The PDK used here is ASAP7 with modified .lib files: the timing, capacitance and power values were changed, while the .lef, .gds and wire RC files are unchanged. All results below are for the modified .lib, and differ from what the original PDK gives.

--- config.mk ---
export PLATFORM = asap7
export DESIGN_NAME = parser_stream_ctrl
export DESIGN_NICKNAME = d
export VERILOG_FILES = /design/src/rtl/parser_stream_ctrl.sv
export SDC_FILE = /design/constraint.sdc
export NUM_CORES = 1
export LEC_CHECK = 0
export CAP_MARGIN = 15
export CORE_MARGIN = 1.5
export CORE_UTILIZATION = 57
export CORNER = TC
export DETAILED_ROUTE_END_ITERATION = 6
export DONT_BUFFER_PORTS = 1
export PLACE_DENSITY_LB_ADDON = 0.1
export SYNTH_ARGS = -nofsm -noshare
export SYNTH_HDL_FRONTEND = slang
export SYNTH_SLANG_ARGS = --single-unit
export TC_NLDM_LIB_FILES = /design/modified/asap7sc7p5t_AO_RVT_TT_nldm_211120.lib /design/modified/asap7sc7p5t_INVBUF_RVT_TT_nldm_220122.lib /design/modified/asap7sc7p5t_OA_RVT_TT_nldm_211120.lib /design/modified/asap7sc7p5t_SIMPLE_RVT_TT_nldm_211120.lib /design/modified/asap7sc7p5t_SEQ_RVT_TT_nldm_220123.lib
--- constraint.sdc ---
# times in ps, capacitances in fF
create_clock -name clk -period 350 [get_ports clk]
set_input_delay 17.5 -clock clk [delete_from_list [all_inputs] [get_ports clk]]
set_output_delay 17.5 -clock clk [all_outputs]
set_load 1 [all_outputs]
--- src/rtl/parser_stream_ctrl.sv ---
// Shares one if/else statement parser among N_REQ character streams, one statement per grant.
// Define PARSER_STREAM_CTRL_STATS_EN to add saturating statement/error/timeout counters.
module parser_stream_ctrl #(
    parameter int unsigned N_REQ     = 2,
    parameter int unsigned DATA_W    = 32,
    parameter int unsigned TIMEOUT   = 64,
    parameter logic [6:0]  TERM_CHAR = 7'h3B,
    localparam int unsigned ID_W     = (N_REQ > 1) ? $clog2(N_REQ) : 1
) (
    input  logic                    clk,
    input  logic                    rst_n,
    input  logic [N_REQ-1:0]        req_valid,
    input  logic [7*N_REQ-1:0]      req_char,
    input  logic [N_REQ-1:0]        req_last,
    input  logic [DATA_W*N_REQ-1:0] req_x,
    output logic [N_REQ-1:0]        req_ready,
    output logic                    prs_rst,
    output logic [6:0]              prs_char,
    output logic                    prs_char_valid,
    output logic [DATA_W-1:0]       prs_x,
    input  logic [DATA_W-1:0]       prs_p,
    input  logic                    prs_done,
    input  logic                    prs_error,
    output logic                    rsp_valid,
    input  logic                    rsp_ready,
    output logic [ID_W-1:0]         rsp_id,
    output logic [DATA_W-1:0]       rsp_p,
    output logic                    rsp_error,
    output logic                    rsp_timeout
`ifdef PARSER_STREAM_CTRL_STATS_EN
    ,
    output logic [15:0]             stat_stmts,
    output logic [15:0]             stat_errors,
    output logic [15:0]             stat_timeouts
`endif
);

    localparam int unsigned CNT_W = $clog2(TIMEOUT) + 1;

    typedef enum logic [2:0] {StIdle, StGrant, StStream, StFlush, StWaitDone, StRespond} state_e;

    state_e             state_q, state_d;
    logic [ID_W-1:0]    gnt_q, gnt_d, rr_q, rr_d;
    logic [CNT_W-1:0]   cnt_q, cnt_d;
    logic               err_seen_q, err_seen_d;
    logic               prs_rst_q, prs_rst_d;
    logic [6:0]         prs_char_q, prs_char_d;
    logic               prs_char_valid_q, prs_char_valid_d;
    logic [DATA_W-1:0]  prs_x_q, prs_x_d;
    logic               rsp_valid_q, rsp_valid_d;
    logic [ID_W-1:0]    rsp_id_q, rsp_id_d;
    logic [DATA_W-1:0]  rsp_p_q, rsp_p_d;
    logic               rsp_error_q, rsp_error_d;
    logic               rsp_timeout_q, rsp_timeout_d;
    logic               found;
    int                 idx;
    logic [6:0]         cur_char;
    logic               err_now;

    always_comb begin
        state_d          = state_q;
        gnt_d            = gnt_q;
        rr_d             = rr_q;
        cnt_d            = cnt_q;
        err_seen_d       = err_seen_q;
        prs_char_d       = prs_char_q;
        prs_char_valid_d = 1'b0;
        prs_x_d          = prs_x_q;
        rsp_valid_d      = rsp_valid_q;
        rsp_id_d         = rsp_id_q;
        rsp_p_d          = rsp_p_q;
        rsp_error_d      = rsp_error_q;
        rsp_timeout_d    = rsp_timeout_q;
        found            = 1'b0;
        idx              = 0;
        cur_char         = req_char[7*int'(gnt_q) +: 7];
        err_now          = err_seen_q | prs_error;

        unique case (state_q)
            StIdle: begin
                // First requester at or after rr_q, wrapping
                for (int k = 0; k < int'(N_REQ); k++) begin
                    if (!found && req_valid[(int'(rr_q) + k) % int'(N_REQ)]) begin
                        found = 1'b1;
                        idx   = (int'(rr_q) + k) % int'(N_REQ);
                    end
                end
                if (found) begin
                    gnt_d   = ID_W'(idx);
                    state_d = StGrant;
                end
            end
            StGrant: begin
                prs_x_d    = req_x[DATA_W*int'(gnt_q) +: DATA_W];
                err_seen_d = 1'b0;
                state_d    = StStream;
            end
            StStream: begin
                err_seen_d = err_now;
                if (req_valid[gnt_q]) begin
                    // After an error the rest of the statement is drained, not forwarded
                    prs_char_d       = cur_char;
                    prs_char_valid_d = !err_now;
                    if (req_last[gnt_q]) state_d = StFlush;
                end
            end
            StFlush: begin
                err_seen_d       = err_now;
                prs_char_d       = TERM_CHAR;
                prs_char_valid_d = !err_now;
                cnt_d            = '0;
                state_d          = StWaitDone;
            end
            StWaitDone: begin
                cnt_d = cnt_q + CNT_W'(1);
                if (err_now || prs_done || cnt_q == CNT_W'(TIMEOUT - 1)) begin
                    rsp_valid_d   = 1'b1;
                    rsp_id_d      = gnt_q;
                    rsp_error_d   = err_now;
                    rsp_timeout_d = !err_now && !prs_done;
                    rsp_p_d       = (!err_now && prs_done) ? prs_p : '0;
                    state_d       = StRespond;
                end
            end
            StRespond: begin
                if (rsp_ready) begin
                    rsp_valid_d = 1'b0;
                    rr_d        = (gnt_q == ID_W'(N_REQ - 1)) ? '0 : gnt_q + ID_W'(1);
                    state_d     = StIdle;
                end
            end
            default: state_d = StIdle;
        endcase

        prs_rst_d = (state_d == StGrant);
    end

    always_ff @(posedge clk or negedge rst_n) begin
        if (!rst_n) begin
            state_q <= StIdle;
        end else begin
            state_q <= state_d;
        end
    end

    always_ff @(posedge clk or negedge rst_n) begin
        if (!rst_n) begin
            gnt_q            <= '0;
            rr_q             <= '0;
            cnt_q            <= '0;
            err_seen_q       <= 1'b0;
            prs_rst_q        <= 1'b1;
            prs_char_q       <= '0;
            prs_char_valid_q <= 1'b0;
            prs_x_q          <= '0;
            rsp_valid_q      <= 1'b0;
            rsp_id_q         <= '0;
            rsp_p_q          <= '0;
            rsp_error_q      <= 1'b0;
            rsp_timeout_q    <= 1'b0;
        end else begin
            gnt_q            <= gnt_d;
            rr_q             <= rr_d;
            cnt_q            <= cnt_d;
            err_seen_q       <= err_seen_d;
            prs_rst_q        <= prs_rst_d;
            prs_char_q       <= prs_char_d;
            prs_char_valid_q <= prs_char_valid_d;
            prs_x_q          <= prs_x_d;
            rsp_valid_q      <= rsp_valid_d;
            rsp_id_q         <= rsp_id_d;
            rsp_p_q          <= rsp_p_d;
            rsp_error_q      <= rsp_error_d;
            rsp_timeout_q    <= rsp_timeout_d;
        end
    end

    always_comb begin
        req_ready = '0;
        if (state_q == StStream) req_ready[gnt_q] = 1'b1;
    end

    assign prs_rst        = prs_rst_q;
    assign prs_char       = prs_char_q;
    assign prs_char_valid = prs_char_valid_q;
    assign prs_x          = prs_x_q;
    assign rsp_valid      = rsp_valid_q;
    assign rsp_id         = rsp_id_q;
    assign rsp_p          = rsp_p_q;
    assign rsp_error      = rsp_error_q;
    assign rsp_timeout    = rsp_timeout_q;

`ifdef PARSER_STREAM_CTRL_STATS_EN
    logic [15:0] stat_stmts_q, stat_errors_q, stat_timeouts_q;
    logic        hs;

    assign hs = (state_q == StRespond) && rsp_ready;

    always_ff @(posedge clk or negedge rst_n) begin
        if (!rst_n) begin
            stat_stmts_q    <= '0;
            stat_errors_q   <= '0;
            stat_timeouts_q <= '0;
        end else if (hs) begin
            if (stat_stmts_q != 16'hFFFF) stat_stmts_q <= stat_stmts_q + 16'd1;
            if (rsp_error_q && stat_errors_q != 16'hFFFF) stat_errors_q <= stat_errors_q + 16'd1;
            if (rsp_timeout_q && stat_timeouts_q != 16'hFFFF) begin
                stat_timeouts_q <= stat_timeouts_q + 16'd1;
            end
        end
    end

    assign stat_stmts    = stat_stmts_q;
    assign stat_errors   = stat_errors_q;
    assign stat_timeouts = stat_timeouts_q;
`endif

endmodule

--- asap7_excerpts/config.mk ---
# From asap7/config.mk (excerpt)
# A value set with ?= is a default, which the design's own settings replace.
export DONT_USE_CELLS          = *x1p*_ASAP7* *xp*_ASAP7*
export DONT_USE_CELLS          += SDF* ICG*
export IO_PLACER_H             ?= M4
export IO_PLACER_V             ?= M5
export MIN_ROUTING_LAYER       ?= M2
export MIN_CLK_ROUTING_LAYER   ?= M4
export MAX_ROUTING_LAYER       ?= M7
--- asap7_excerpts/tech.lef ---
# From asap7/lef/asap7_tech_1x_201209.lef (excerpt)
LAYER M2
  TYPE ROUTING ;
  DIRECTION HORIZONTAL ;
  WIDTH 0.018 ;
  PITCH 0.045 0.036 ;
END M2
LAYER M3
  TYPE ROUTING ;
  DIRECTION VERTICAL ;
  PITCH 0.036 ;
  WIDTH 0.018 ;
END M3
LAYER M4
  TYPE ROUTING ;
  DIRECTION HORIZONTAL ;
  PITCH 0.048 ;
  WIDTH 0.024 ;
END M4
LAYER M5
  TYPE ROUTING ;
  DIRECTION VERTICAL ;
  PITCH 0.048 ;
  WIDTH 0.024 ;
END M5
LAYER M6
  TYPE ROUTING ;
  DIRECTION HORIZONTAL ;
  PITCH 0.064 ;
  WIDTH 0.032 ;
END M6
LAYER M7
  TYPE ROUTING ;
  DIRECTION VERTICAL ;
  PITCH 0.064 ;
  WIDTH 0.032 ;
  TYPE ROUTING ;
  DIRECTION VERTICAL ;
END M7
# From asap7/lef/asap7sc7p5t_28_R_1x_220121a.lef (excerpt)
SITE asap7sc7p5t
  CLASS CORE ;
  SIZE 0.054 BY 0.270 ;
END asap7sc7p5t
--- asap7_excerpts/setRC.tcl ---
# From asap7/setRC.tcl (excerpt)
# kohm/um and fF/um, for estimates until the routed wires are extracted.
set_layer_rc -layer M2 -resistance 4.62311E-02 -capacitance 1.84542E-01
set_layer_rc -layer M3 -resistance 3.63251E-02 -capacitance 1.53955E-01
set_layer_rc -layer M4 -resistance 2.03083E-02 -capacitance 1.89434E-01
set_layer_rc -layer M5 -resistance 1.93005E-02 -capacitance 1.71593E-01
set_layer_rc -layer M6 -resistance 1.18619E-02 -capacitance 1.76146E-01
set_layer_rc -layer M7 -resistance 1.25311E-02 -capacitance 1.47030E-01
set_wire_rc -signal -resistance 3.23151E-02 -capacitance 1.73323E-01
set_wire_rc -clock -resistance 5.13971E-02 -capacitance 1.44549E-01
--- asap7_excerpts/modified/cells.lib ---
/* Modified .lib (not the original ASAP7 values) */
/* Excerpt of the modified library that the flow read. It holds, for a selection of cell families,
   the type with the most instances after synthesis of the first run. Some cells of the worst setup
   path after layout of the first run are included. Delay tables are given for some arcs of that
   path, cut to the rows and columns near its slews and loads. Of an arc's conditions, only those
   that set its delay on the path are kept. The other tables are samples, cut to their first index
   points. Units and nominal conditions, the same in each file, are given once. Everything else is
   left out. */
/* /design/modified/asap7sc7p5t_AO_RVT_TT_nldm_211120.lib (modified) */
library (asap7sc7p5t_AO_RVT_TT_nldm_211120) {
  delay_model : table_lookup;
  capacitive_load_unit (1,ff);
  leakage_power_unit : "1pW";
  time_unit : "1ps";
  voltage_unit : "1V";
  nom_voltage : 0.7;
  lu_table_template (delay_template_7x7_x1) {
    variable_1 : input_net_transition;
    variable_2 : total_output_net_capacitance;
  }
  power_lut_template (power_template_7x7_x1) {
    variable_1 : input_transition_time;
    variable_2 : total_output_net_capacitance;
  }
  cell (AOI21x1_ASAP7_75t_R) {
    area : 0.11664;
    leakage_power () {
      value : 152.351;
    }
    pin (Y) {
      direction : output;
      function : "(!A1 * !B) + (!A2 * !B)";
      timing () {
        related_pin : "B";
        timing_sense : negative_unate;
        timing_type : combinational;
        when : "(A1 * !A2)";
        cell_rise (delay_template_7x7_x1) {
          index_1 ("10, 20, 40");
          index_2 ("0.36, 0.72, 1.44, 2.88");
          values ( \
            "14.5296, 16.5733, 20.7273, 28.7806", \
            "18.4387, 20.9816, 25.2716, 33.2326", \
            "23.741, 27.0297, 32.8421, 42.4225" \
          );
        }
      }
      internal_power () {
        related_pin : "B";
        when : "(!A1 * !A2)";
        rise_power (power_template_7x7_x1) {
          index_1 ("5, 10, 20");
          index_2 ("0.36, 0.72, 1.44");
          values ( \
            "0.380486, 0.386406, 0.39363", \
            "0.371868, 0.379232, 0.385893", \
            "0.371475, 0.371383, 0.373695" \
          );
        }
      }
    }
    pin (A1) {
      direction : input;
      capacitance : 1.03464;
    }
    pin (A2) {
      direction : input;
      capacitance : 0.895859;
    }
    pin (B) {
      direction : input;
      capacitance : 1.05496;
    }
  }
}
/* /design/modified/asap7sc7p5t_INVBUF_RVT_TT_nldm_220122.lib (modified) */
library (asap7sc7p5t_INVBUF_RVT_TT_nldm_211120) {
  lu_table_template (delay_template_7x7_x1) {
    variable_1 : input_net_transition;
    variable_2 : total_output_net_capacitance;
  }
  power_lut_template (power_template_7x7_x1) {
    variable_1 : input_transition_time;
    variable_2 : total_output_net_capacitance;
  }
  cell (BUFx2_ASAP7_75t_R) {
    area : 0.0729;
    leakage_power () {
      value : 163.711;
    }
    pin (Y) {
      direction : output;
      function : "A";
      timing () {
        related_pin : "A";
        timing_sense : positive_unate;
        timing_type : combinational;
        cell_fall (delay_template_7x7_x1) {
          index_1 ("10, 20");
          index_2 ("1.44, 2.88");
          values ( \
            "19.1466, 22.0635", \
            "22.6426, 25.4781" \
          );
        }
      }
    }
    pin (A) {
      direction : input;
      capacitance : 0.678534;
    }
  }
  cell (BUFx6f_ASAP7_75t_R) {
    area : 0.1458;
    pin (Y) {
      direction : output;
      function : "A";
      timing () {
        related_pin : "A";
        timing_sense : positive_unate;
        timing_type : combinational;
        cell_rise (delay_template_7x7_x1) {
          index_1 ("40, 80");
          index_2 ("46.08, 92.16");
          values ( \
            "52.1869, 81.5135", \
            "58.8708, 88.1447" \
          );
        }
      }
    }
    pin (A) {
      direction : input;
      capacitance : 1.52764;
    }
  }
  cell (INVx1_ASAP7_75t_R) {
    area : 0.04374;
    leakage_power () {
      value : 86.97;
    }
    pin (Y) {
      direction : output;
      function : "!A";
      internal_power () {
        related_pin : "A";
        rise_power (power_template_7x7_x1) {
          index_1 ("5, 10");
          index_2 ("0.72, 1.44, 2.88");
          values ( \
            "0.168991, 0.173412, 0.176399", \
            "0.161569, 0.165741, 0.167018" \
          );
        }
      }
    }
    pin (A) {
      direction : input;
      capacitance : 0.836903;
    }
  }
  cell (INVx3_ASAP7_75t_R) {
    area : 0.0729;
    pin (Y) {
      direction : output;
      function : "!A";
      timing () {
        related_pin : "A";
        timing_sense : negative_unate;
        timing_type : combinational;
        cell_rise (delay_template_7x7_x1) {
          index_1 ("40, 80, 160");
          index_2 ("2.88, 5.76");
          values ( \
            "24.0863, 32.7182", \
            "32.5665, 44.429", \
            "43.9465, 60.6308" \
          );
        }
      }
    }
    pin (A) {
      direction : input;
      capacitance : 2.38526;
    }
  }
}
/* /design/modified/asap7sc7p5t_OA_RVT_TT_nldm_211120.lib (modified) */
library (asap7sc7p5t_OA_RVT_TT_nldm_211120) {
  lu_table_template (delay_template_7x7_x1) {
    variable_1 : input_net_transition;
    variable_2 : total_output_net_capacitance;
  }
  cell (OA211x2_ASAP7_75t_R) {
    area : 0.11664;
    leakage_power () {
      value : 386.608;
    }
    pin (Y) {
      direction : output;
      function : "(A1 * B * C) + (A2 * B * C)";
      timing () {
        related_pin : "C";
        timing_sense : positive_unate;
        timing_type : combinational;
        when : "(A1 * A2 * B)";
        cell_fall (delay_template_7x7_x1) {
          index_1 ("5, 10, 20");
          index_2 ("1.44, 2.88, 5.76");
          values ( \
            "45.1471, 50.0941, 57.9692", \
            "47.1504, 52.1262, 59.9831", \
            "51.3669, 56.3373, 64.1577" \
          );
        }
      }
    }
    pin (A1) {
      direction : input;
      capacitance : 0.639401;
    }
    pin (A2) {
      direction : input;
      capacitance : 0.677149;
    }
    pin (B) {
      direction : input;
      capacitance : 0.515894;
    }
    pin (C) {
      direction : input;
      capacitance : 0.529835;
    }
  }
}
/* /design/modified/asap7sc7p5t_SIMPLE_RVT_TT_nldm_211120.lib (modified) */
library (asap7sc7p5t_SIMPLE_RVT_TT_nldm_211120) {
  lu_table_template (delay_template_7x7_x1) {
    variable_1 : input_net_transition;
    variable_2 : total_output_net_capacitance;
  }
  cell (AND2x2_ASAP7_75t_R) {
    area : 0.08748;
    leakage_power () {
      value : 323.538;
    }
    pin (Y) {
      direction : output;
      function : "(A * B)";
      timing () {
        related_pin : "A";
        timing_sense : positive_unate;
        timing_type : combinational;
        cell_rise (delay_template_7x7_x1) {
          index_1 ("5, 10, 20");
          index_2 ("1.44, 2.88, 5.76");
          values ( \
            "27.4702, 32.5357, 41.3365", \
            "29.1826, 34.2328, 43.0675", \
            "32.4461, 37.4877, 46.2998" \
          );
        }
      }
    }
    pin (A) {
      direction : input;
      capacitance : 0.468826;
    }
    pin (B) {
      direction : input;
      capacitance : 0.510532;
    }
  }
  cell (NAND2x1_ASAP7_75t_R) {
    area : 0.08748;
    leakage_power () {
      value : 161.487;
    }
    pin (Y) {
      direction : output;
      function : "(!A) + (!B)";
      timing () {
        related_pin : "A";
        timing_sense : negative_unate;
        timing_type : combinational;
        cell_fall (delay_template_7x7_x1) {
          index_1 ("80, 160, 320");
          index_2 ("0.72, 1.44, 2.88");
          values ( \
            "14.8195, 18.6667, 24.7203", \
            "17.3754, 22.8296, 31.3223", \
            "17.9463, 26.0172, 38.2502" \
          );
        }
      }
    }
    pin (A) {
      direction : input;
      capacitance : 1.19812;
    }
    pin (B) {
      direction : input;
      capacitance : 1.1983;
    }
  }
  cell (NOR2x1_ASAP7_75t_R) {
    area : 0.08748;
    leakage_power () {
      value : 201.054;
    }
    pin (Y) {
      direction : output;
      function : "(!A * !B)";
      timing () {
        related_pin : "A";
        timing_sense : negative_unate;
        timing_type : combinational;
        cell_rise (delay_template_7x7_x1) {
          index_1 ("5, 10");
          index_2 ("0.72, 1.44, 2.88");
          values ( \
            "7.88173, 10.2644, 14.9582", \
            "9.15863, 11.5601, 16.2783" \
          );
        }
      }
    }
    pin (A) {
      direction : input;
      capacitance : 1.27173;
    }
    pin (B) {
      direction : input;
      capacitance : 1.29182;
    }
  }
  cell (OR2x2_ASAP7_75t_R) {
    area : 0.08748;
    leakage_power () {
      value : 270.335;
    }
    pin (Y) {
      direction : output;
      function : "(A) + (B)";
      timing () {
        related_pin : "A";
        timing_sense : positive_unate;
        timing_type : combinational;
        cell_rise (delay_template_7x7_x1) {
          index_1 ("5, 10, 20");
          index_2 ("1.44, 2.88");
          values ( \
            "22.9888, 27.1807", \
            "25.1808, 29.3924", \
            "29.3648, 33.5221" \
          );
        }
      }
    }
    pin (A) {
      direction : input;
      capacitance : 0.526986;
    }
    pin (B) {
      direction : input;
      capacitance : 0.541595;
    }
  }
  cell (TIEHIx1_ASAP7_75t_R) {
    area : 0.04374;
    leakage_power () {
      value : 1.28894;
    }
    pin (H) {
      direction : output;
      function : "1";
    }
  }
}
/* /design/modified/asap7sc7p5t_SEQ_RVT_TT_nldm_220123.lib (modified) */
library (asap7sc7p5t_SEQ_RVT_TT_nldm_220123) {
  lu_table_template (delay_template_7x7) {
    variable_1 : input_net_transition;
    variable_2 : total_output_net_capacitance;
  }
  power_lut_template (passive_power_template_7x1) {
    variable_1 : input_transition_time;
  }
  cell (DFFASRHQNx1_ASAP7_75t_R) {
    area : 0.37908;
    leakage_power () {
      value : 352.037;
    }
    pin (QN) {
      direction : output;
      function : "IQN";
      timing () {
        related_pin : "CLK";
        timing_sense : non_unate;
        timing_type : rising_edge;
        cell_fall (delay_template_7x7) {
          index_1 ("20, 40");
          index_2 ("2.88, 5.76");
          values ( \
            "93.9981, 111.459", \
            "101.366, 118.832" \
          );
        }
      }
    }
    pin (CLK) {
      direction : input;
      capacitance : 0.541592;
      internal_power () {
        when : "(!D * !RESETN * !SETN * !QN)";
        rise_power (passive_power_template_7x1) {
          index_1 ("5, 10");
          values ( \
            "0.291045, 0.287878" \
          );
        }
      }
    }
    pin (D) {
      direction : input;
      capacitance : 0.657164;
    }
    pin (RESETN) {
      direction : input;
      capacitance : 0.865554;
    }
    pin (SETN) {
      direction : input;
      capacitance : 1.26296;
    }
    ff (IQN,IQNN) {
      clear : "!SETN";
      clocked_on : "CLK";
      next_state : "!D";
      preset : "!RESETN";
    }
  }
}
The following results are with the modified .lib, not the original.
== Cells and area after synthesis of the first run, for the excerpt's cell types ==
Instances and area
  INVx1: count 120, area 5.249 µm²
  DFFASRHQNx1: count 90, area 34.117 µm²
  NAND2x1: count 39, area 3.412 µm²
  AOI21x1: count 35, area 4.082 µm²
  OA211x2: count 34, area 3.966 µm²
  BUFx2: count 26, area 1.895 µm²
  AND2x2: count 9, area 0.787 µm²
  OR2x2: count 8, area 0.700 µm²
  NOR2x1: count 3, area 0.262 µm²
  BUFx6f: count 1, area 0.146 µm²
  TIEHIx1: count 1, area 0.044 µm²
  types not in the excerpt (14): count 95, area 11.256 µm²
  total: count 461, area 65.916 µm²

== Cell delays on the worst setup path of the routed design of the first run ==
With extracted wires. A load is pins plus wire; the timer also models wire resistance, so a delay can differ from the table's value at that load.
Launch
  path kind: reg-to-reg
  clock arrival at the launching flip-flop: 64.1 ps
Arc by arc
  DFFASRHQNx1: timing arc CLK -> QN, transitions rise -> fall, input wire delay 0.0 ps, input transition 27.6 ps, load 4.13 fF, cell delay 104.1 ps
  INVx3: timing arc A -> Y, transitions fall -> rise, input wire delay 0.5 ps, input transition 62.7 ps, load 5.14 fF, cell delay 36.7 ps
  BUFx6f: timing arc A -> Y, transitions rise -> rise, input wire delay 0.8 ps, input transition 44.6 ps, load 47.15 fF, cell delay 41.9 ps
  NAND2x1: timing arc A -> Y, transitions rise -> fall, input wire delay 24.8 ps, input transition 107.3 ps, load 0.96 fF, cell delay 17.1 ps
  BUFx2: timing arc A -> Y, transitions fall -> fall, input wire delay 0.1 ps, input transition 18.8 ps, load 1.07 fF, cell delay 21.4 ps
  OA211x2: timing arc C -> Y, transitions fall -> fall, input wire delay 0.2 ps, input transition 8.1 ps, load 1.62 fF, cell delay 46.9 ps
  AOI21x1: timing arc B -> Y, transitions fall -> rise, input wire delay 0.3 ps, input transition 20.5 ps, load 1.00 fF, cell delay 22.8 ps
At the end point
  arrival time: 382.0 ps
  required time: 388.0 ps
  path slack: 6.0 ps

The following results are with the modified .lib, not the original.
==> results of run 1 <==
[placed cells by master (no fill, tap or decap), types with 7 or more instances in the layout]
cell / Yosys / final
OA211x2: 34 / 34
OAI21x1: 13 / 13
AO21x1: 11 / 11
BUFx3: 0 / 22
BUFx2: 26 / 266
TIEHIx1: 1 / 90
AND3x1: 9 / 8
AND2x2: 9 / 9
OA21x2: 7 / 7
BUFx4: 0 / 9
INVx1: 120 / 118
OR2x2: 8 / 8
AO22x2: 29 / 29
NAND2x1: 39 / 39
DFFASRHQNx1: 90 / 90
AOI21x1: 35 / 35
[stage by stage]
| stage | cells | power [µW] | setup TNS, ps | hold slack, ps | setup slack [ps] |
|---|---|---|---|---|---|
| 6_report | 910 | 1640 | 0 | 3.12 | 6.00 |
| 3_5_place_dp | 622 | 1280 | 0 | -8.46 | 7.77 |
| 4_1_cts | 765 | 1580 | 0 | -31.4 | 0.825 |
| 3_3_place_gp | 622 | 1270 | 0 | -8.69 | 12.2 |
| 5_1_grt | 910 | 1690 | -1.77 | -0.108 | -1.77 |
| 2_1_floorplan | 550 | 1200 | -148 | -17.2 | -6.23 |
[worst max-delay path by stage]
| stage | endpoint | cells past startpoint |
|---|---|---|
| after floorplan | rsp_p[10]$_DFFE_PN0P_ | 5 |
| after global placement | prs_x[5]$_DFFE_PN0P_ | 5 |
| after detailed placement | prs_x[17]$_DFFE_PN0P_ | 5 |
| after CTS | req_ready[1] | 4 |
| after global routing | rsp_p[31]$_DFFE_PN0P_ | 6 |
| final | prs_x[12]$_DFFE_PN0P_ | 6 |
[cell type report]
class | instances | area share (%)
sequential | 90 | 36.2
multi-input combinational | 223 | 26.0
timing repair buffer | 294 | 23.6
inverter | 120 | 5.61
tie | 90 | 4.18
tap | 78 | 2.41
clock buffer | 12 | 1.84
clock inverter | 3 | 0.201
[power groups by stage]
stage                     combinational (µW)  clock, µW  sequential, µW
after floorplan                          609          0             589
after global placement                   670          0             595
after detailed placement                 677          0             598
after CTS                                769        223             588
after global routing                     860        231             598
final                                    829        222             592
[logic make-up (layout without fill, tap and decap cells)]
family                 after synthesis  in the layout  synth area share, %
flip-flops                          90             90                 51.8
buffers and inverters              147            429                 11.1
AO/OA/AOI/OAI                      143            143                 26.3
AND/OR/NAND/NOR                     80             80                 10.9
other                                1             90               0.0664
[worst reg2reg max path, stage by stage (launching register included)]
cell	delay [ps]
DFFASRHQNx1	104
INVx3	37
BUFx6f	43
NAND2x1	42
BUFx2	22
OA211x2	47
AOI21x1	23
[registers in the layout, summed over array words and instances, names as in the netlist]
| name | cells |
|---|---|
| rsp_id | 1 |
| prs_rst | 1 |
| rsp_error | 1 |
| rsp_p | 32 |
| cnt_q | 7 |
| rsp_timeout | 1 |
| prs_x | 32 |
| gnt_q | 1 |
| rr_q | 1 |
| rsp_valid | 1 |
| err_seen_q | 1 |
| prs_char | 7 |
| state_q | 3 |
| prs_char_valid | 1 |
[metal layers]
metal,part of all wire (%),track usage (%),up-vias
M7,0,0,-
M2,27,20.9,3121
M6,0,0,0
M3,52,19.1,592
M1,-,-,2130
M4,13,4.14,138
M5,7.7,5.60,0
[timing repair]
action | CTS | global route
setup buffers | 0 | 5
hold endpoints to repair | 169 | 72
setup endpoints to repair | 0 | 58
hold buffers | 128 | 140
==> results.yml, run 1 <==
power_and_ir_drop:
  p_sw_uw: 615
  p_seq_share_pct: 36.1
  pwr-share-clk_pct: 13.5
  powerDensity_nw_per_um2: 17400
  p_leak_uw: 0.0967
  combPwrFrac_pct: 50.5
  switching_share_pct: 37.5
  p_int_uw: 1030
  ir_worst_vdd_mv: 8.52
setup_path:
  crit_start: "gnt_q$_DFFE_PN0P_"
  cp_max_fo: 45
  cp-end-kind: "flop"
  ff2ff_path_depth: 6
  reg2reg_from: "gnt_q$_DFFE_PN0P_"
  timing.rr.end: "prs_x[12]$_DFFE_PN0P_"
  cp_num_buf_inv: 3
  path_class: "reg2reg"
  worstPathCellList: "INVx3 -> BUFx6f -> NAND2x1 -> BUFx2 -> OA211x2 -> AOI21x1"
  slowest_stage: "DFFASRHQNx1"
  cp.required_ps: 388
  worstPathArrival_ps: 382
  critical_path.top_delay_family: "flip-flops"
  reg2reg_slack_ps: 6
  slowest_delay_ps: 104
  start_kind: "flop"
detailed_routing:
  vias: 5981
  wl_m2_um: 548
  wl_m4_um: 255
  drt-vias-per-instance: 6.57
  routedWlPerCell_um: 2.22
  drc: 0
  postRouteWirelength_mm: 2.02
  ant_nets: 0
  m3_length_mm: 1.06
  drt-pass1-iter-count: 4
  first_iter_violations: 149
sta:
  slew_headroom_pct: 50.3
  fmax_ghz: 2.91
  period_minus_slack_ps: 344
  final_hold_viol_count: 0
  setup_violations: 0
  worstMarginPinSlew_ps: 159
  slew_viol_final: 0
  timing.final.crit_share_pct: 98.3
  finalClockSkew_ps: 4.66
clock_tree:
  cts_sinks: 90
  clk_latency_ps: 64
  cts_buffers: 9
  clockBufferDepth: 2
  cts_tree: "built"
  htreeDepth: 3
  cts-root-buf: "BUFx4"
  clk_pin_slew_worst_paths_ps: 28
synthesis:
  synth_area_leaders: "DFFASRHQNx1 (52%), INVx1 (8.0%), AO22x2 (6.4%)"
  yosysSeqAreaShare_pct: 51.8
  synth-main-ff-cell: "DFFASRHQNx1"
  yosys_warnings: 1
  synthArstFlopShare_pct: 100
  synth-seq-cells: 90
  synth_top_area_share_pct: 51.8
  synth.largest_area_cell: "DFFASRHQNx1"
  syn-mean-instance-area_um2: 0.143
  syn_area_um2: 65.9
  synth_commonest_cells: "INVx1 (120), DFFASRHQNx1 (90), NAND2x1 (39)"
  netlist_instances: 461
  synthDistinctLibCells: 25
  post-synth-top-count-cell: "INVx1"
die:
  pin_count: 198
  initial_core_util_pct: 58.5
  dieArea_um2: 189
  dieHeight_um: 13.8
  die_w_um: 13.8
  core_um2: 113
  rows: 39
layout:
  final_area_um2: 94.3
  multi_input_area_um2: 24.5
  antennaDiodeCount: 0
  area_delta_synth_final_pct: 43.0
  nets: 947
  final_util_pct: 83.7
  ff_latch_area_um2: 34.1
  fill_cells: 441
  layout-drive-gt1-share_pct: 48.2
hold_path:
  worstHoldStart: "prs_p[20]"
  hold_depth: 4
  hold_end: "rsp_p[20]$_DFFE_PN0P_"
  hold_class: "in2reg"
grt:
  grt_first_pass_wirelength_mm: 2.48
  grt_max_degree: 91
  grt_usage_pct: 10.0
  overflow: 0
  first_global_vias: 4775
run_status:
  status: "completed"
placement:
  place_hpwl_mm: 1.15
  gp_congestion: 0.535
  port_buffers: 0
  dpl_cell_area_um2: 72.1
flow_run:
  cap_viol_max_count: 0
No activity file was read; power rests on OpenSTA's default activity.
==> inputs of run 2 (changes only) <==
- CORE_ASPECT_RATIO: not set -> 0.6
The following results are with the modified .lib, not the original.
==> results.yml, run 2 (synthesized netlist as in run 1, its figures left out) <==
setup_path:
  cp_num_buf_inv: 2
  ff2ff_path_depth: 5
  reg2reg_slack_ps: 2
  slowest_stage: "DFFASRHQNx1"
  slowest_delay_ps: 99
  worstPathArrival_ps: 387
  cp_max_fo: 33
  cp.required_ps: 389
  timing.rr.end: "prs_x[14]$_DFFE_PN0P_"
  reg2reg_from: "state_q[0]$_DFF_PN0_"
  start_kind: "flop"
  path_class: "reg2reg"
  critical_path.top_delay_family: "flip-flops"
  worstPathCellList: "INVx1 -> AND3x1 -> BUFx3 -> OA211x2 -> AOI21x1"
  cp-end-kind: "flop"
detailed_routing:
  drc: 0
  drt-pass1-iter-count: 4
  postRouteWirelength_mm: 1.92
  first_iter_violations: 136
  routedWlPerCell_um: 2.14
  wl_m4_um: 296
  wl_m2_um: 567
  drt-vias-per-instance: 6.64
  m3_length_um: 924
  ant_nets: 0
  vias: 5967
layout:
  fill_cells: 488
  final_common_cell: "BUFx2"
  layout_common_cells: "BUFx2 (273), INVx1 (119), DFFASRHQNx1 (90), TIEHIx1 (90), NAND2x1 (39)"
  antennaDiodeCount: 0
  nets: 952
  area_delta_synth_final_pct: 42.6
  layout-drive-gt1-share_pct: 48.3
grt:
  grt_max_degree: 90
  grt_first_pass_wirelength_mm: 2.47
  overflow: 0
  grt_usage_pct: 10.1
  first_global_vias: 4894
placement:
  port_buffers: 0
  place_ws_ps: 11.1
  gp_congestion: 0.548
  place_hpwl_mm: 1.15
sta:
  grt_setup_unrepaired: "yes"
  setup_slack_ps: 1.71
  timing.final.crit_share_pct: 99.5
  period_minus_slack_ps: 348
  slew_headroom_pct: 34.2
  worstMarginPinSlew_ps: 211
  slew_viol_final: 0
  setup_violations: 0
  finalClockSkew_ps: 6.21
  final_hold_viol_count: 0
  fmax_ghz: 2.87
die:
  dieArea_um2: 191
  die_w_um: 16.9
  dieHeight_um: 11.3
  core_um2: 112
  rows: 30
  initial_core_util_pct: 58.9
  pin_count: 198
flow_run:
  cap_viol_max_count: 0
clock_tree:
  clk_latency_ps: 66
  cts_buffers: 9
  cts-root-buf: "BUFx4"
  cts_sinks: 90
  cts_tree: "built"
  clk_pin_slew_worst_paths_ps: 33
  clockBufferDepth: 2
  htreeDepth: 3
power_and_ir_drop:
  powerDensity_nw_per_um2: 17400
  switching_share_pct: 38.1
  combPwrFrac_pct: 51.0
  p_int_uw: 1010
  p_sw_uw: 624
  p_leak_uw: 0.0968
  pwr-share-clk_pct: 13.0
  power_uw: 1640
  p_seq_share_pct: 36.0
  ir_worst_vdd_mv: 7.03
hold_path:
  hold_end: "err_seen_q$_DFFE_PN0P_"
  hold_depth: 3
  worstHoldStart: "prs_error"
  hold_class: "in2reg"
run_status:
  status: "completed"
[run 2: cell count changes in the layout (fill, tap and decap cells not counted), sizes merged]
cell,before,now
INV,123,126
BUF,306,309
[run 2: tightest hold or removal path, cell delays in order]
cell and delay, ps:
BUFx2 17, AO21x1 28, AO21x1 29
[run 2: cell type report]
cell class | count | area, µm² | area share (%)
repair buffers | 299 | 22.7 | 24.1
clock buffers | 10 | 1.24 | 1.32
inverters | 120 | 5.28 | 5.61
flip-flops and latches | 90 | 34.1 | 36.3
tie cells | 90 | 3.94 | 4.19
multi-input cells | 223 | 24.5 | 26.0
well taps | 60 | 1.75 | 1.86
clock inverters | 6 | 0.525 | 0.558
[run 2: through the flow]
stage	hold slack, ps	utilization [%]	setup TNS (ps)	area (µm²)	cells
2_1_floorplan	-17.2	-	-148	69.8	550
4_1_cts	-34.7	74.0	0	82.8	745
3_5_place_dp	-8.76	64.0	0	71.6	603
5_1_grt	-1.74	84.0	-31.7	94.0	898
6_report	0.633	84.0	0	94.0	898
3_3_place_gp	-8.75	64.0	0	71.6	603
[run 2: repair_timing]
action,in CTS,in global routing
setup buffers,1,3
hold endpoints to repair,170,72
cloned,0,0
setup endpoints to repair,2,35
hold buffers,125,150
[run 2: power groups by stage]
stage | Clock, µW | Sequential [µW] | Combinational [µW]
2_1_floorplan | 0 | 589 | 609
3_3_place_gp | 0 | 598 | 672
3_5_place_dp | 0 | 601 | 679
4_1_cts | 214 | 588 | 768
5_1_grt | 221 | 596 | 870
6_report | 213 | 590 | 835
[run 2: worst max-delay path by stage]
stage | to | startpoint | slack [ps] | depth (start not counted)
after floorplan | rsp_p[10]$_DFFE_PN0P_ | cnt_q[1]$_DFFE_PN0P_ | -6 | 5
after global placement | prs_char[0]$_DFFE_PN0P_ | state_q[1]$_DFF_PN0_ | 18 | 4
after detailed placement | prs_x[5]$_DFFE_PN0P_ | state_q[0]$_DFF_PN0_ | 11 | 5
after CTS | prs_char[5]$_DFFE_PN0P_ | gnt_q$_DFFE_PN0P_ | 3 | 5
after global routing | prs_x[14]$_DFFE_PN0P_ | state_q[0]$_DFF_PN0_ | -8 | 5
final | prs_x[14]$_DFFE_PN0P_ | state_q[0]$_DFF_PN0_ | 2 | 5
[run 2: metal layers]
| metal | vias to the layer above | GRT usage [%] | part of all wire [%] |
|---|---|---|---|
| M7 | - | 0 | 0 |
| M4 | 138 | 4.62 | 15 |
| M5 | 2 | 4.94 | 7.1 |
| M6 | 0 | 0 | 0 |
| M1 | 2141 | - | - |
| M2 | 3097 | 22.4 | 29 |
| M3 | 589 | 18.3 | 48 |
==> inputs of run 3 (changes only) <==
- BUFFER_PORTS_ARGS: not set -> -buffer_cell BUFx4_ASAP7_75t_R
- CORE_UTILIZATION: 57 -> 46
- DONT_BUFFER_PORTS: 1 -> not set
The following results are with the modified .lib, not the original.
==> results.yml, run 3 (synthesized netlist as in run 1, its figures left out) <==
setup_path:
  path_class: "reg2reg"
  cp.required_ps: 389
  start_kind: "flop"
  cp-end-kind: "flop"
  crit_start: "gnt_q$_DFFE_PN0P_"
  slowest_delay_ps: 84
  reg2reg_from: "gnt_q$_DFFE_PN0P_"
  worstPathCellList: "BUFx3 -> INVx3 -> BUFx10 -> OA211x2 -> AOI21x1"
  timing.rr.end: "prs_x[6]$_DFFE_PN0P_"
  reg2reg_slack_ps: -18
  slowest_stage: "DFFASRHQNx1"
  ff2ff_path_depth: 5
  cp_max_fo: 66
  endpoint: "prs_x[6]$_DFFE_PN0P_"
  worstPathArrival_ps: 407
layout:
  area_delta_synth_final_pct: 55.9
  layout-drive-gt1-share_pct: 50.7
  final_common_cell: "BUFx4"
  antennaDiodeCount: 0
  layout_common_cells: "BUFx4 (206), INVx1 (118), BUFx2 (116)"
  nets: 988
run_status:
  violations: "setup timing"
  status: "finished, violations left"
sta:
  timing.final.crit_share_pct: 105
  fmax_ghz: 2.72
  setup_slack_ps: -18.2
  final_hold_viol_count: 0
  slew_headroom_pct: 30.8
  slew_viol_final: 0
  period_minus_slack_ps: 368
  hold_ws_ps: 2.49
  worstMarginPinSlew_ps: 222
  finalClockSkew_ps: 5.24
  grt_setup_unrepaired: "no"
  setup_violations: 15
detailed_routing:
  wl_m2_um: 636
  routedWlPerCell_um: 1.91
  drc: 0
  vias: 5899
  drt-pass1-iter-count: 4
  wl_m4_um: 213
  first_iter_violations: 114
  drt-vias-per-instance: 6.28
  postRouteWirelength_mm: 1.80
  ant_nets: 0
  m3_length_um: 832
grt:
  grt_usage_pct: 9.54
  grt_first_pass_wirelength_mm: 2.82
  grt_max_degree: 67
  overflow: 0
  first_global_vias: 5662
clock_tree:
  cts_tree: "built"
  clockBufferDepth: 2
  cts_buffers: 9
  clk_pin_slew_worst_paths_ps: 29
  cts-root-buf: "BUFx4"
  htreeDepth: 3
  clk_latency_ps: 65
  cts_sinks: 90
hold_path:
  hold_class: "in2reg"
power_and_ir_drop:
  p_leak_uw: 0.115
  powerDensity_nw_per_um2: 17400
  ir_worst_vdd_mv: 6.89
  power_uw: 1790
die:
  pin_count: 198
  die_w_um: 18.5
  rows: 33
  dieHeight_um: 12.3
  initial_core_util_pct: 48.1
  core_um2: 137
  dieArea_um2: 226
placement:
  gp_congestion: 0.540
  port_buffers: 197
  place_hpwl_mm: 1.29
flow_run:
  cap_viol_max_count: 0
[run 3: layout make-up]
class,instances,area (µm²)
flip-flops and latches,90,34.1
inverters,120,5.29
multi-input cells,223,24.6
tie cells,90,3.94
repair buffers,335,30.9
clock inverters,2,0.146
fillers,674,34.4
well taps,66,1.92
clock buffers,14,1.88
[run 3: critical path, delay by kind of cell, from the launching register on]
| kind | cells | cell delay (ps) |
|---|---|---|
| compound gates | 2 | 105 |
| buf+inv | 3 | 84 |
| flops | 1 | 84 |
[run 3: worst min path at each step]
| stage | endpoint | depth (start not counted) | startpoint | slack, ps |
|---|---|---|---|---|
| 3_5_place_dp | prs_x[23]$_DFFE_PN0P_ | 1 | rst_n | 40 |
| 4_1_cts | prs_x[5]$_DFFE_PN0P_ | 4 | req_x[37] | 0.3 |
| 2_1_floorplan | prs_rst$_DFF_PN1_ | 0 | rst_n | -17 |
| 6_report | prs_x[18]$_DFFE_PN0P_ | 4 | req_x[18] | 2 |
| 3_3_place_gp | prs_x[23]$_DFFE_PN0P_ | 1 | rst_n | 40 |
| 5_1_grt | prs_x[18]$_DFFE_PN0P_ | 4 | req_x[18] | 0.1 |
[run 3: metal layers]
layer	GRT usage, %	part of all wire (%)	vias up
M1	-	-	2213
M2	21.1	35	3135
M3	18.4	46	429
M4	3.98	12	122
M5	3.46	6.4	0
M6	0	0	0
M7	0	0	-
[run 3: per-stage QoR]
step	TNS [ps]	utilization [%]	cells	worst slack (ps)	cell area [µm²]
5_1_grt	0	74.9	940	0.842	103
3_5_place_dp	0	67.0	806	9.74	91.9
6_report	-153	74.9	940	-18.2	103
3_3_place_gp	0	67.0	806	22.0	91.9
2_1_floorplan	-148	-	550	-6.23	69.8
4_1_cts	0	74.8	937	2.61	103
[run 3: power breakdown]
group	internal, µW	leakage, µW	total (µW)	switching, µW
Combinational	562	0.0939	975	413
Sequential	501	0.0183	583	81.6
Clock	110	0.00323	229	119
[run 3: timing repair]
action                                  in CTS  in global routing
endpoints found under the setup margin       2                  5
endpoints found under the hold margin      130                  1
hold buffers                               114                  1
gates cloned                                 0                  0
setup buffers                                1                  2
